[src/rtl/vote_capture_ctrl.sv]
// Single-voter session sequencer for a 16-candidate ballot unit: arms on issue,
// debounces a one-hot button code, commits one vote into saturating tallies.
module vote_capture_ctrl #(
  parameter int HOLD_CYCLES    = 4,
  parameter int TIMEOUT_CYCLES = 1000,
  parameter int COUNT_W        = 16
) (
  input  logic               clk,
  input  logic               rst_n,
  input  logic               ballot_issue,
  input  logic [15:0]        button,
  input  logic               clear_tally,
  input  logic [3:0]         rd_idx,
  output logic               armed,
  output logic               vote_valid,
  output logic [3:0]         vote_idx,
  output logic               multi_err,
  output logic               timeout,
  output logic [COUNT_W-1:0] rd_count,
  output logic [COUNT_W-1:0] total_votes
);

  localparam int HOLD_W = $clog2(HOLD_CYCLES + 1);
  localparam int TOUT_W = $clog2(TIMEOUT_CYCLES + 1);

  typedef enum logic [2:0] {
    S_IDLE, S_ARMED, S_SCAN, S_COMMIT, S_RELEASE
  } state_t;

  state_t              state_q, state_d;
  logic [HOLD_W-1:0]   hold_q, hold_d;
  logic [TOUT_W-1:0]   tout_q, tout_d;
  logic [3:0]          cap_q, cap_d;
  logic [3:0]          vote_idx_d;
  logic                multi_d, tout_pulse_d, commit, tout_hit;
  logic [COUNT_W-1:0]  tally_q [16];
  logic [COUNT_W-1:0]  total_q;

  // Button decode: OR of set-bit indices is exact for a one-hot code and is
  // never used otherwise, so a multi-press cannot be priority-resolved.
  logic        btn_none, btn_one, btn_multi;
  logic [3:0]  btn_idx;

  always_comb begin
    btn_idx = '0;
    for (int i = 0; i < 16; i++) begin
      if (button[i]) btn_idx = btn_idx | 4'(i);
    end
  end

  assign btn_none  = (button == 16'd0);
  assign btn_one   = !btn_none && ((button & (button - 16'd1)) == 16'd0);
  assign btn_multi = !btn_none && !btn_one;
  assign tout_hit  = (tout_q == TOUT_W'(TIMEOUT_CYCLES - 1));

  // NOTE: every variable gets a default before the case so no path leaves it
  // unassigned; otherwise synthesis infers a latch.
  always_comb begin
    state_d      = state_q;
    hold_d       = '0;
    tout_d       = tout_q;
    cap_d        = cap_q;
    multi_d      = 1'b0;
    tout_pulse_d = 1'b0;
    commit       = 1'b0;
    unique case (state_q)
      S_IDLE: begin
        if (ballot_issue) begin
          state_d = S_ARMED;
          tout_d  = '0;
        end
      end
      S_ARMED: begin
        tout_d = tout_q + 1'b1;
        if (tout_hit) begin
          state_d      = S_IDLE;
          tout_pulse_d = 1'b1;
        end else if (btn_none) begin
          state_d = S_SCAN;
        end
      end
      S_SCAN: begin
        tout_d = tout_q + 1'b1;
        if (btn_none) begin
          hold_d = '0;
        end else if (btn_multi) begin
          hold_d = '0;
        end else if (btn_idx != cap_q || hold_q == '0) begin
          cap_d  = btn_idx;
          hold_d = HOLD_W'(1);
        end else begin
          hold_d = hold_q + 1'b1;
          commit = (hold_q == HOLD_W'(HOLD_CYCLES - 1));
        end
        // A commit on the timeout edge takes precedence over abandoning.
        if (commit) begin
          state_d = S_COMMIT;
        end else if (tout_hit) begin
          state_d      = S_IDLE;
          tout_pulse_d = 1'b1;
        end
        multi_d = btn_multi && (state_d == S_SCAN);
      end
      S_COMMIT:  state_d = S_RELEASE;
      S_RELEASE: if (btn_none) state_d = S_IDLE;
      default:   state_d = S_IDLE;
    endcase
  end

  assign vote_idx_d = commit ? btn_idx : vote_idx;

  // NOTE: sequential state uses non-blocking assignments so every flop samples
  // pre-edge values regardless of statement order.
  always_ff @(posedge clk or negedge rst_n) begin
    if (!rst_n) begin
      state_q    <= S_IDLE;
      hold_q     <= '0;
      tout_q     <= '0;
      cap_q      <= '0;
      armed      <= 1'b0;
      vote_valid <= 1'b0;
      vote_idx   <= '0;
      multi_err  <= 1'b0;
      timeout    <= 1'b0;
    end else begin
      state_q    <= state_d;
      hold_q     <= hold_d;
      tout_q     <= tout_d;
      cap_q      <= cap_d;
      armed      <= (state_d == S_ARMED) || (state_d == S_SCAN);
      vote_valid <= (state_d == S_COMMIT);
      vote_idx   <= vote_idx_d;
      multi_err  <= multi_d;
      timeout    <= tout_pulse_d;
    end
  end

  // NOTE: the tally array must read zero straight out of reset, so it is built
  // from resettable flops rather than a RAM macro that cannot be reset.
  always_ff @(posedge clk or negedge rst_n) begin
    if (!rst_n) begin
      for (int i = 0; i < 16; i++) tally_q[i] <= '0;
      total_q <= '0;
    end else if (state_q == S_COMMIT) begin
      if (tally_q[cap_q] != {COUNT_W{1'b1}}) tally_q[cap_q] <= tally_q[cap_q] + 1'b1;
      if (total_q != {COUNT_W{1'b1}}) total_q <= total_q + 1'b1;
    end else if (state_q == S_IDLE && clear_tally) begin
      for (int i = 0; i < 16; i++) tally_q[i] <= '0;
      total_q <= '0;
    end
  end

  assign rd_count    = tally_q[rd_idx];
  assign total_votes = total_q;

endmodule

[config.mk]
export PLATFORM = ihp-sg13g2
export DESIGN_NAME = vote_capture_ctrl
export DESIGN_NICKNAME = d
export VERILOG_FILES = /design/src/rtl/vote_capture_ctrl.sv
export SDC_FILE = /design/constraint.sdc
export NUM_CORES = 1
export LEC_CHECK = 0
export BUFFER_PORTS_ARGS = -buffer_cell sg13g2_buf_2
export CORE_UTILIZATION = 30
export CTS_BUF_LIST = sg13g2_buf_8
export DETAILED_ROUTE_END_ITERATION = 8
export PLACE_DENSITY = 0.57
export SYNTH_ARGS = -nofsm -noshare
export SYNTH_HDL_FRONTEND = slang
export SYNTH_SLANG_ARGS = --single-unit
[constraint.sdc]
create_clock -name clk -period 3.6 [get_ports clk]
set_clock_uncertainty 0.2 [all_clocks]
set_input_delay 0.72 -clock clk [delete_from_list [all_inputs] [get_ports clk]]
set_output_delay 0.72 -clock clk [all_outputs]
set_load 0.005 [all_outputs]
==> impl_metrics.yaml, run 1 <==
pwr:
  p_leak_nw: 4560
  swShare: 0.162
  power.density_nw_per_um2: 215
  p_seq_frac: 0.673
  pwr-share-clk: 0.272
  peakVddDrop_mv: 6.24
  p_comb_frac: 0.055
  internal_power_mw: 5.77
  p_sw_mw: 1.11
detailed_routing:
  dr.pass1.iters: 5
  drc: 0
  drt_wl_total_mm: 73.8
  vias: 13600
  via_per_inst: 8.10
  drt.antenna.violating_nets: 0
  drtIter0Drc: 1026
  wire_per_inst_um: 43.8
sta:
  fin_tns_setup_ns: 0
  worst_pin_slew_ns: 0.629
  period_share: 0.843
  setup_viol: 0
  fmax_ghz: 0.330
  grt_setup_unrepaired: "false"
  hold_viol: 0
  slew_violations: 0
  finalCriticalPeriod_ns: 3.03
  drv_fanout: 0
  relSlewSlack: 0.749
worst_setup_path:
  critPathArrivalTime_ns: 2.99
  r2r_end: "tally_q[103]"
  cp_max_fo: 8
  r2r-start: "cap_q[0]"
  cp-end-kind: "register"
  cp-endpoint: "tally_q[103]"
  crit_path_start_kind: "register"
  crit_type: "reg -> reg"
  cp.required_ns: 3.56
  r2r_slack_ns: 0.57
  cp-startpoint: "cap_q[0]"
  r2r_cells: 13
clock_network:
  clockBufferDepth: 3
  clkSinkCount: 300
  cts_root_buffer: "buf_8"
  htree_levels: 3
  numCtsBuffers: 47
  postCtsSetupBuffers: 0
  ctsHoldBuffers: 0
  cts-resized-gates: 0
  path_clk_slew_ns: 0.03
  clk_latency_ns: 0.31
  cts_tree: "built"
global_routing:
  antenna_found_initial: 0
  track_usage: 0.0733
  overflow: 0
  grt_first_pass_wirelength_mm: 108
  grt_pass1_vias: 13300
  grt_max_degree: 9
layout:
  layout-drive-gt1-share: 0.0873
  multi_input_area_um2: 13500
  instances_no_fill: 1684
  diodes: 0
  areaGrowthSynthToFinish_pct: 2.70
  fin_nets: 1707
  seqCellArea_um2: 14700
  nFillCells: 6512
floorplanning:
  die_w_um: 358
  top_level_ports: 64
  nWellTaps: 0
  start_util: 0.305
  rows: 84
  coreArea_um2: 102000
  die_h_um: 358
  dieArea_um2: 128000
job:
  drv_cap: 0
min_path:
  hp-class: "reg -> reg"
synthesis:
  yosysUniqueCellTypes: 34
  syn-cell-area_um2: 31200
  synth_nets: 1543
  ys.flop_type: "dfrbpq_1"
  synth_seq_area_share: 0.471
  synth-seq-cells: 300
  avgSynthCellArea_um2: 20.6
  yosysWarnings: 1
  synthCells: 1519
place:
  dp_hpwl_mm: 56.2
  gp_congestion: 0.487
  numPortBuffers: 63
  post-place-cells: 1634
outcome:
  outcome: "complete, no violations"
-- how the worst min path moves through the flow --
| stage | startpoint | to | slack, ns | depth (start not counted) |
|---|---|---|---|---|
| final | tout_q[9] | tout_q[9] | 0.10 | 1 |
| after global routing | tout_q[9] | tout_q[9] | 0.12 | 1 |
| after CTS | tout_q[9] | tout_q[9] | 0.10 | 1 |
| after detailed placement | tout_q[9] | tout_q[9] | 0.09 | 1 |
| after global placement | hold_q[0] | hold_q[0] | 0.08 | 1 |
| after floorplan | hold_q[0] | hold_q[0] | 0.07 | 1 |
-- worst max-delay path: stages (launching register included) --
cell and delay (ns):
dfrbpq_1 0.36, buf_1 0.19, buf_1 0.24, mux4_1 0.22, mux4_1 0.22, and2_1 0.14
nand3_1 0.11, buf_1 0.20, nor4_2 0.24, buf_2 0.20, buf_1 0.16, buf_1 0.23
o21ai_1 0.12, o21ai_1 0.05
-- synthesized netlist by cell type (2+ instances only) --
library cell | n | area, um2
nor2b_2 | 2 | 25.4
nand2b_1 | 7 | 63.5
or2_1 | 2 | 18.1
dfrbpq_1 | 300 | 14700
and2_1 | 17 | 154
xor2_1 | 12 | 174
and3_1 | 4 | 50.8
nor2_1 | 34 | 247
xnor2_1 | 14 | 203
inv_1 | 9 | 49.0
nand2_1 | 52 | 377
mux4_1 | 147 | 5600
a21oi_1 | 31 | 281
buf_16 | 8 | 363
mux2_1 | 8 | 145
nor4_2 | 5 | 109
nand4_1 | 14 | 152
buf_4 | 18 | 261
nor2b_1 | 2 | 18.1
nand3_1 | 14 | 127
buf_1 | 86 | 624
buf_8 | 48 | 1130
nor4_1 | 4 | 43.5
buf_2 | 63 | 572
nand3b_1 | 3 | 38.1
a21o_1 | 7 | 88.9
and4_1 | 5 | 72.6
nor3_1 | 17 | 154
nor2_2 | 2 | 21.8
a22oi_1 | 30 | 325
o21ai_1 | 551 | 5000
-- area by class of cell --
type | count | area share
clock inverter | 1 | 0.000339
inverter | 9 | 0.00153
multi-input combinational | 987 | 0.422
timing repair buffer | 338 | 0.0820
clock buffer | 49 | 0.0360
sequential | 300 | 0.458
-- cell usage in the layout, fill, tap and decap left out, drive strengths merged --
| master | netlist | final |
|---|---|---|
| inv | 9 | 10 |
| nand2 | 53 | 53 |
| nand3 | 14 | 14 |
| and4 | 5 | 5 |
| nor4 | 9 | 9 |
| nand3b | 3 | 3 |
| xnor2 | 14 | 14 |
| nor2 | 36 | 36 |
| nand4 | 14 | 14 |
| nor2b | 4 | 4 |
| o21ai | 551 | 551 |
| mux4 | 147 | 147 |
| nor3 | 18 | 18 |
| and3 | 4 | 4 |
| a21oi | 31 | 31 |
| nand2b | 7 | 7 |
| or2 | 2 | 2 |
| xor2 | 12 | 12 |
| buf | 223 | 387 |
| or3 | 1 | 1 |
| a22oi | 30 | 30 |
| and2 | 17 | 17 |
| a21o | 7 | 7 |
| mux2 | 8 | 8 |
| dfrbpq | 300 | 300 |
-- per-layer routing --
layer,vias up,track usage,wire length (um)
Metal5,-,0.000940,438
Metal4,39,0.00228,3640
Metal3,542,0.125,34500
Metal2,6700,0.168,35200
Metal1,6366,-,-
-- power groups by stage --
stage | sequential [mW] | clock, mW | combinational (mW)
detailed placement | 4.69 | 0 | 0.375
floorplan | 4.66 | 0 | 0.257
CTS | 4.64 | 1.87 | 0.376
finish | 4.64 | 1.87 | 0.377
global route | 4.64 | 2.00 | 0.403
global placement | 4.69 | 0 | 0.370
-- state kept, by name, indices dropped and copies added (netlist names) --
signal / count
state_q: 3
multi_err: 1
hold_q: 3
tally_q: 256
timeout: 1
vote_idx: 4
tout_q: 10
armed: 1
cap_q: 4
vote_valid: 1
total_votes: 16
-- logic make-up (layout without fill, tap and decap cells) --
kind of cell | count (synthesis) | in the layout | synth area share
multiplexers | 155 | 155 | 0.184
AND/OR/NAND/NOR | 187 | 187 | 0.0548
flip-flops | 300 | 300 | 0.471
buffers and inverters | 232 | 397 | 0.0961
AO/OA/AOI/OAI | 619 | 619 | 0.182
XOR/XNOR | 26 | 26 | 0.0121
-- metrics by stage --
| step | util | setup slack, ns | power (mW) | hold slack [ns] | area [um2] |
|---|---|---|---|---|---|
| 6_report | 0.314 | 0.566 | 6.89 | 0.104 | 32100 |
| 2_1_floorplan | - | 0.810 | 4.92 | 0.0710 | 31200 |
| 3_5_place_dp | 0.302 | 0.616 | 5.06 | 0.0937 | 30900 |
| 3_3_place_gp | 0.302 | 0.660 | 5.06 | 0.0812 | 30900 |
| 5_1_grt | 0.314 | 0.394 | 7.05 | 0.120 | 32100 |
| 4_1_cts | 0.314 | 0.602 | 6.89 | 0.103 | 32100 |
No activity file was read; power rests on OpenSTA's default activity.
==> run 2: changes to the inputs <==
==> constraint.sdc (replaced) <==
create_clock -name clk -period 2.89 [get_ports clk]
set_clock_uncertainty 0.2 [all_clocks]
set_input_delay 0.578 -clock clk [delete_from_list [all_inputs] [get_ports clk]]
set_output_delay 0.578 -clock clk [all_outputs]
set_load 0.005 [all_outputs]
==> run 2 against run 1 <==
  * Sequential power grew 25%
  * Clock-buffer cell count increased by 1
  * Highest routed layer unchanged
  * Via count increased by 1.2%
  * Worst hold slack worse by 0.0012 ns
  * Combinational power up 29%
  * Critical path depth increased by 1
  * Global-route usage grew 0.39 points
  * Final cell count up 2.4%
  * Sequential share of layout area decreased by 0.78 points
==> impl_metrics.yaml, run 2 (synthesis results as in run 1) <==
outcome:
  outcome: "complete, no violations"
layout:
  instances_no_fill: 1724
  diodes: 0
  areaGrowthSynthToFinish_pct: 4.49
  regMostFlops: "tally_q"
  fin_nets: 1746
  final_cell_mix: "551 x o21ai_1, 300 x dfrbpq_1, 253 x buf_1"
  final_common_cell: "o21ai_1"
  largest_reg_flops: 256
  layout-drive-gt1-share: 0.108
worst_setup_path:
  crit_path_start_kind: "register"
  r2r_cells: 14
  critPathArrivalTime_ns: 2.67
  cp_max_fo: 8
  cp.required_ns: 2.85
  crit_type: "reg -> reg"
  cp-end-kind: "register"
floorplanning:
  top_level_ports: 64
  die_h_um: 358
  start_util: 0.305
  die_w_um: 358
  nWellTaps: 0
  rows: 84
  coreArea_um2: 102000
  dieArea_um2: 128000
pwr:
  peakVddDrop_mv: 3.90
  p_leak_nw: 4530
  power.density_nw_per_um2: 265
global_routing:
  grt_max_degree: 9
  grt_pass1_vias: 13800
  overflow: 0
  track_usage: 0.0773
  grt_first_pass_wirelength_mm: 113
  antenna_found_initial: 0
sta:
  fin_tns_setup_ns: 0
  setup_slack_ns: 0.173
  period_share: 0.940
  setup_viol: 0
  finalCriticalPeriod_ns: 2.72
  hold_viol: 0
  drv_fanout: 0
  slew_violations: 0
  fmax_ghz: 0.368
  worst_pin_slew_ns: 0.523
  relSlewSlack: 0.791
detailed_routing:
  dr_wl_metal3_mm: 37.6
  vias: 13800
  drt.antenna.violating_nets: 0
  metal4_length_mm: 3.05
  drtIter0Drc: 1027
  wire_per_inst_um: 44.9
  metal2_length_mm: 36.6
  drt_wl_total_mm: 77.5
  via_per_inst: 8.01
  dr.pass1.iters: 5
  drc: 0
place:
  dp_slack_ns: 0.0391
  numPortBuffers: 63
  post-place-cells: 1664
  dp_hpwl_mm: 57.6
  gp_congestion: 0.483
min_path:
  hp-class: "reg -> reg"
  min_path_cells: 1
clock_network:
  cts_root_buffer: "buf_8"
  clockBufferDepth: 3
  clkSinkCount: 300
  path_clk_slew_ns: 0.03
  cts_tree: "built"
  htree_levels: 3
  clk_latency_ns: 0.31
  numCtsBuffers: 47
job:
  drv_cap: 0
-- run 2: where the power goes --
part	total [mW]	internal (mW)	switching (mW)
clock network	2.38	1.28	1.09
registers	5.78	5.72	0.0601
logic	0.486	0.222	0.264
-- run 2: worst paths after layout --
check	from	to	slack (ns)
max	cap_q[3]	tally_q[78]	0.17
min	hold_q[0]	hold_q[0]	0.10
max reg2reg	cap_q[3]	tally_q[78]	0.17
min reg2reg	hold_q[0]	hold_q[0]	0.10
max in group asynchronous	rst_n	tally_q[152]	1.38
min in group asynchronous	rst_n	total_votes[2]	0.34
-- run 2: metrics by stage --
| stage | total power [mW] | utilization | cell area [um2] | hold WS, ns |
|---|---|---|---|---|
| 6_report | 8.65 | 0.319 | 32600 | 0.103 |
| 5_1_grt | 8.84 | 0.319 | 32600 | 0.118 |
| 4_1_cts | 8.64 | 0.318 | 32600 | 0.0988 |
| 3_5_place_dp | 6.32 | 0.307 | 31400 | 0.0893 |
| 3_3_place_gp | 6.31 | 0.307 | 31300 | 0.0823 |
| 2_1_floorplan | 6.13 | - | 31200 | 0.0710 |
-- run 2: cell type report --
type / count / area, um2
sequential: 300 / 14700
multi-input combinational: 987 / 13500
fill: 6542 / 69600
clock inverter: 1 / 5.44
timing repair buffer: 377 / 3170
inverter: 9 / 49.0
clock buffer: 50 / 1180
-- run 2: worst max-delay path, cell delays in order (launching register included) --
cell and delay, ns:
dfrbpq_1 0.27, nor2b_2 0.25, buf_1 0.19, a22oi_1 0.10
a22oi_1 0.23, nand4_1 0.23, buf_2 0.17, nor4_2 0.19
buf_4 0.18, buf_8 0.09, buf_2 0.07, buf_1 0.16
buf_1 0.11, o21ai_1 0.07, o21ai_1 0.06
-- run 2: per-layer routing --
layer,GRT usage,share of wire
Metal2,0.173,0.47
Metal3,0.136,0.48
Metal4,0.00241,0.039
Metal5,0.000349,0.0029
-- run 2: timing repair --
action,CTS,global route
hold buffers,0,0
pin swaps,0,4
setup buffers,2,7
gates resized for setup,0,7
setup endpoints to repair,1,143
==> run 3: changes to the inputs <==
--- a/config.mk
+++ b/config.mk
@@ -9,7 +9,7 @@
 export CORE_UTILIZATION = 30
 export CTS_BUF_LIST = sg13g2_buf_8
 export DETAILED_ROUTE_END_ITERATION = 8
-export PLACE_DENSITY = 0.57
+export PLACE_DENSITY_LB_ADDON = 0.2
 export SYNTH_ARGS = -nofsm -noshare
 export SYNTH_HDL_FRONTEND = slang
 export SYNTH_SLANG_ARGS = --single-unit
==> constraint.sdc (replaced) <==
create_clock -name clk -period 3.3 [get_ports clk]
set_clock_uncertainty 0.2 [all_clocks]
set_input_delay 0.66 -clock clk [delete_from_list [all_inputs] [get_ports clk]]
set_output_delay 0.66 -clock clk [all_outputs]
set_load 0.005 [all_outputs]
==> run 3 against run 2 <==
  * Worst hold slack worse by 0.0051 ns
  * Via count down 1.8%
  * Critical path depth down 1
  * Highest routed layer unchanged
  * Final cell count down 2.2%
  * First-iteration DRC count down 13%
  * Register-to-register slack better by 0.16 ns
  * Clock power down 13%
  * Fmax down 8.5%
  * Combinational power down 11%
  * Largest cell class unchanged
  * Die area unchanged
  * Non-clock buffer count down 37
==> impl_metrics.yaml, run 3 (synthesis results as in run 1) <==
outcome:
  outcome: "complete, no violations"
sta:
  fin_tns_setup_ns: 0
  slew_violations: 0
  fmax_ghz: 0.337
  hold_viol: 0
  relSlewSlack: 0.796
  grt_setup_unrepaired: "false"
  period_share: 0.900
  finalCriticalPeriod_ns: 2.97
  worst_pin_slew_ns: 0.511
  drv_fanout: 0
  setup_viol: 0
detailed_routing:
  dr.pass1.iters: 5
  drt_wl_total_mm: 82.7
  vias: 13600
  drt.antenna.violating_nets: 0
  via_per_inst: 8.04
  metal2_length_mm: 39.2
  dr_wl_metal3_mm: 40.7
  drc: 0
  metal4_length_mm: 2.62
  wire_per_inst_um: 49.0
  drtIter0Drc: 895
floorplanning:
  coreArea_um2: 102000
  die_h_um: 358
  top_level_ports: 64
  nWellTaps: 0
  start_util: 0.305
  rows: 84
  dieArea_um2: 128000
  die_w_um: 358
pwr:
  power.density_nw_per_um2: 235
  p_leak_nw: 4540
  totalPowerFinal_mw: 7.57
  peakVddDrop_mv: 3.83
worst_setup_path:
  cp-end-kind: "register"
  critPathArrivalTime_ns: 2.92
  r2r_slack_ns: 0.33
  cp.required_ns: 3.25
  r2r-start: "cap_q[1]"
  cp_max_fo: 8
  r2r_cells: 13
  crit_path_start_kind: "register"
  crit_type: "reg -> reg"
  r2r_end: "tally_q[10]"
clock_network:
  clk_latency_ns: 0.32
  cts_tree: "built"
  clockBufferDepth: 3
  htree_levels: 3
  postCtsSetupBuffers: 0
  cts_root_buffer: "buf_8"
  cts-resized-gates: 0
  path_clk_slew_ns: 0.03
  ctsHoldBuffers: 0
  numCtsBuffers: 47
  clkSinkCount: 300
global_routing:
  grt_first_pass_wirelength_mm: 118
  antenna_found_initial: 0
  track_usage: 0.0828
  grt_max_degree: 9
  grt_pass1_vias: 13800
  overflow: 0
layout:
  diodes: 0
  areaGrowthSynthToFinish_pct: 3.33
  largest_reg_flops: 256
  layout-drive-gt1-share: 0.101
  fin_nets: 1709
  final_common_cell: "o21ai_1"
  final_cell_mix: "551 x o21ai_1, 300 x dfrbpq_1, 231 x buf_1"
  regMostFlops: "tally_q"
min_path:
  hp-start: "hold_q[0]"
  min_path_cells: 1
  holdPathEnd: "hold_q[0]"
  hp-class: "reg -> reg"
place:
  gp_congestion: 0.460
  numPortBuffers: 63
  dp_hpwl_mm: 59.8
job:
  drv_cap: 0
[run 3: final cells by class]
class | instances | area (um2)
clock inverters | 1 | 10.9
clock buffers | 49 | 1160
flip-flops and latches | 300 | 14700
inverters | 9 | 49.0
multi-input cells | 987 | 13500
repair buffers | 340 | 2830
fillers | 6578 | 70000
[run 3: worst max path at each step]
stage               from      endpoint  slack, ns  depth (start not counted)
2_1_floorplan  rd_idx[0]   rd_count[0]       0.63                          5
3_3_place_gp    cap_q[1]  tally_q[225]       0.36                         13
3_5_place_dp    cap_q[1]  tally_q[225]       0.39                         13
4_1_cts         cap_q[1]  tally_q[225]       0.37                         13
5_1_grt         cap_q[1]  tally_q[221]       0.20                         13
6_report        cap_q[1]   tally_q[10]       0.33                         13
[run 3: report_power, final]
part	switching, mW	internal, mW
Clock	0.972	1.10
Sequential	0.0514	5.01
Combinational	0.240	0.191
Total	1.26	6.30
[run 3: metrics by stage]
| stage | cells | utilization | cell area, um2 | worst slack [ns] | hold slack, ns |
|---|---|---|---|---|---|
| final | 1686 | 0.316 | 32300 | 0.331 | 0.0977 |
| after global routing | 1686 | 0.316 | 32300 | 0.198 | 0.120 |
| after CTS | 1686 | 0.316 | 32300 | 0.374 | 0.101 |
| after detailed placement | 1636 | 0.304 | 31100 | 0.389 | 0.0914 |
| after global placement | 1636 | 0.304 | 31100 | 0.356 | 0.0864 |
| after floorplan | 1519 | - | 31200 | 0.630 | 0.0710 |
[run 3: per-layer routing]
| layer | global-route usage | up-vias | part of all wire |
|---|---|---|---|
| Metal1 | - | 6364 | - |
| Metal2 | 0.184 | 6834 | 0.47 |
| Metal3 | 0.148 | 355 | 0.49 |
| Metal4 | 0.00287 | 10 | 0.032 |
| Metal5 | 0 | - | 0.0013 |
[run 3: worst max-delay path, stage by stage (launching register included)]
cell and delay [ns]:
dfrbpq_1 0.43, buf_8 0.20, buf_2 0.15, mux4_1 0.16, a22oi_1 0.10, a22oi_1 0.30, nand4_1 0.18, buf_1 0.16
nor4_2 0.15, buf_2 0.20, buf_2 0.17, buf_1 0.20, o21ai_1 0.11, o21ai_1 0.08
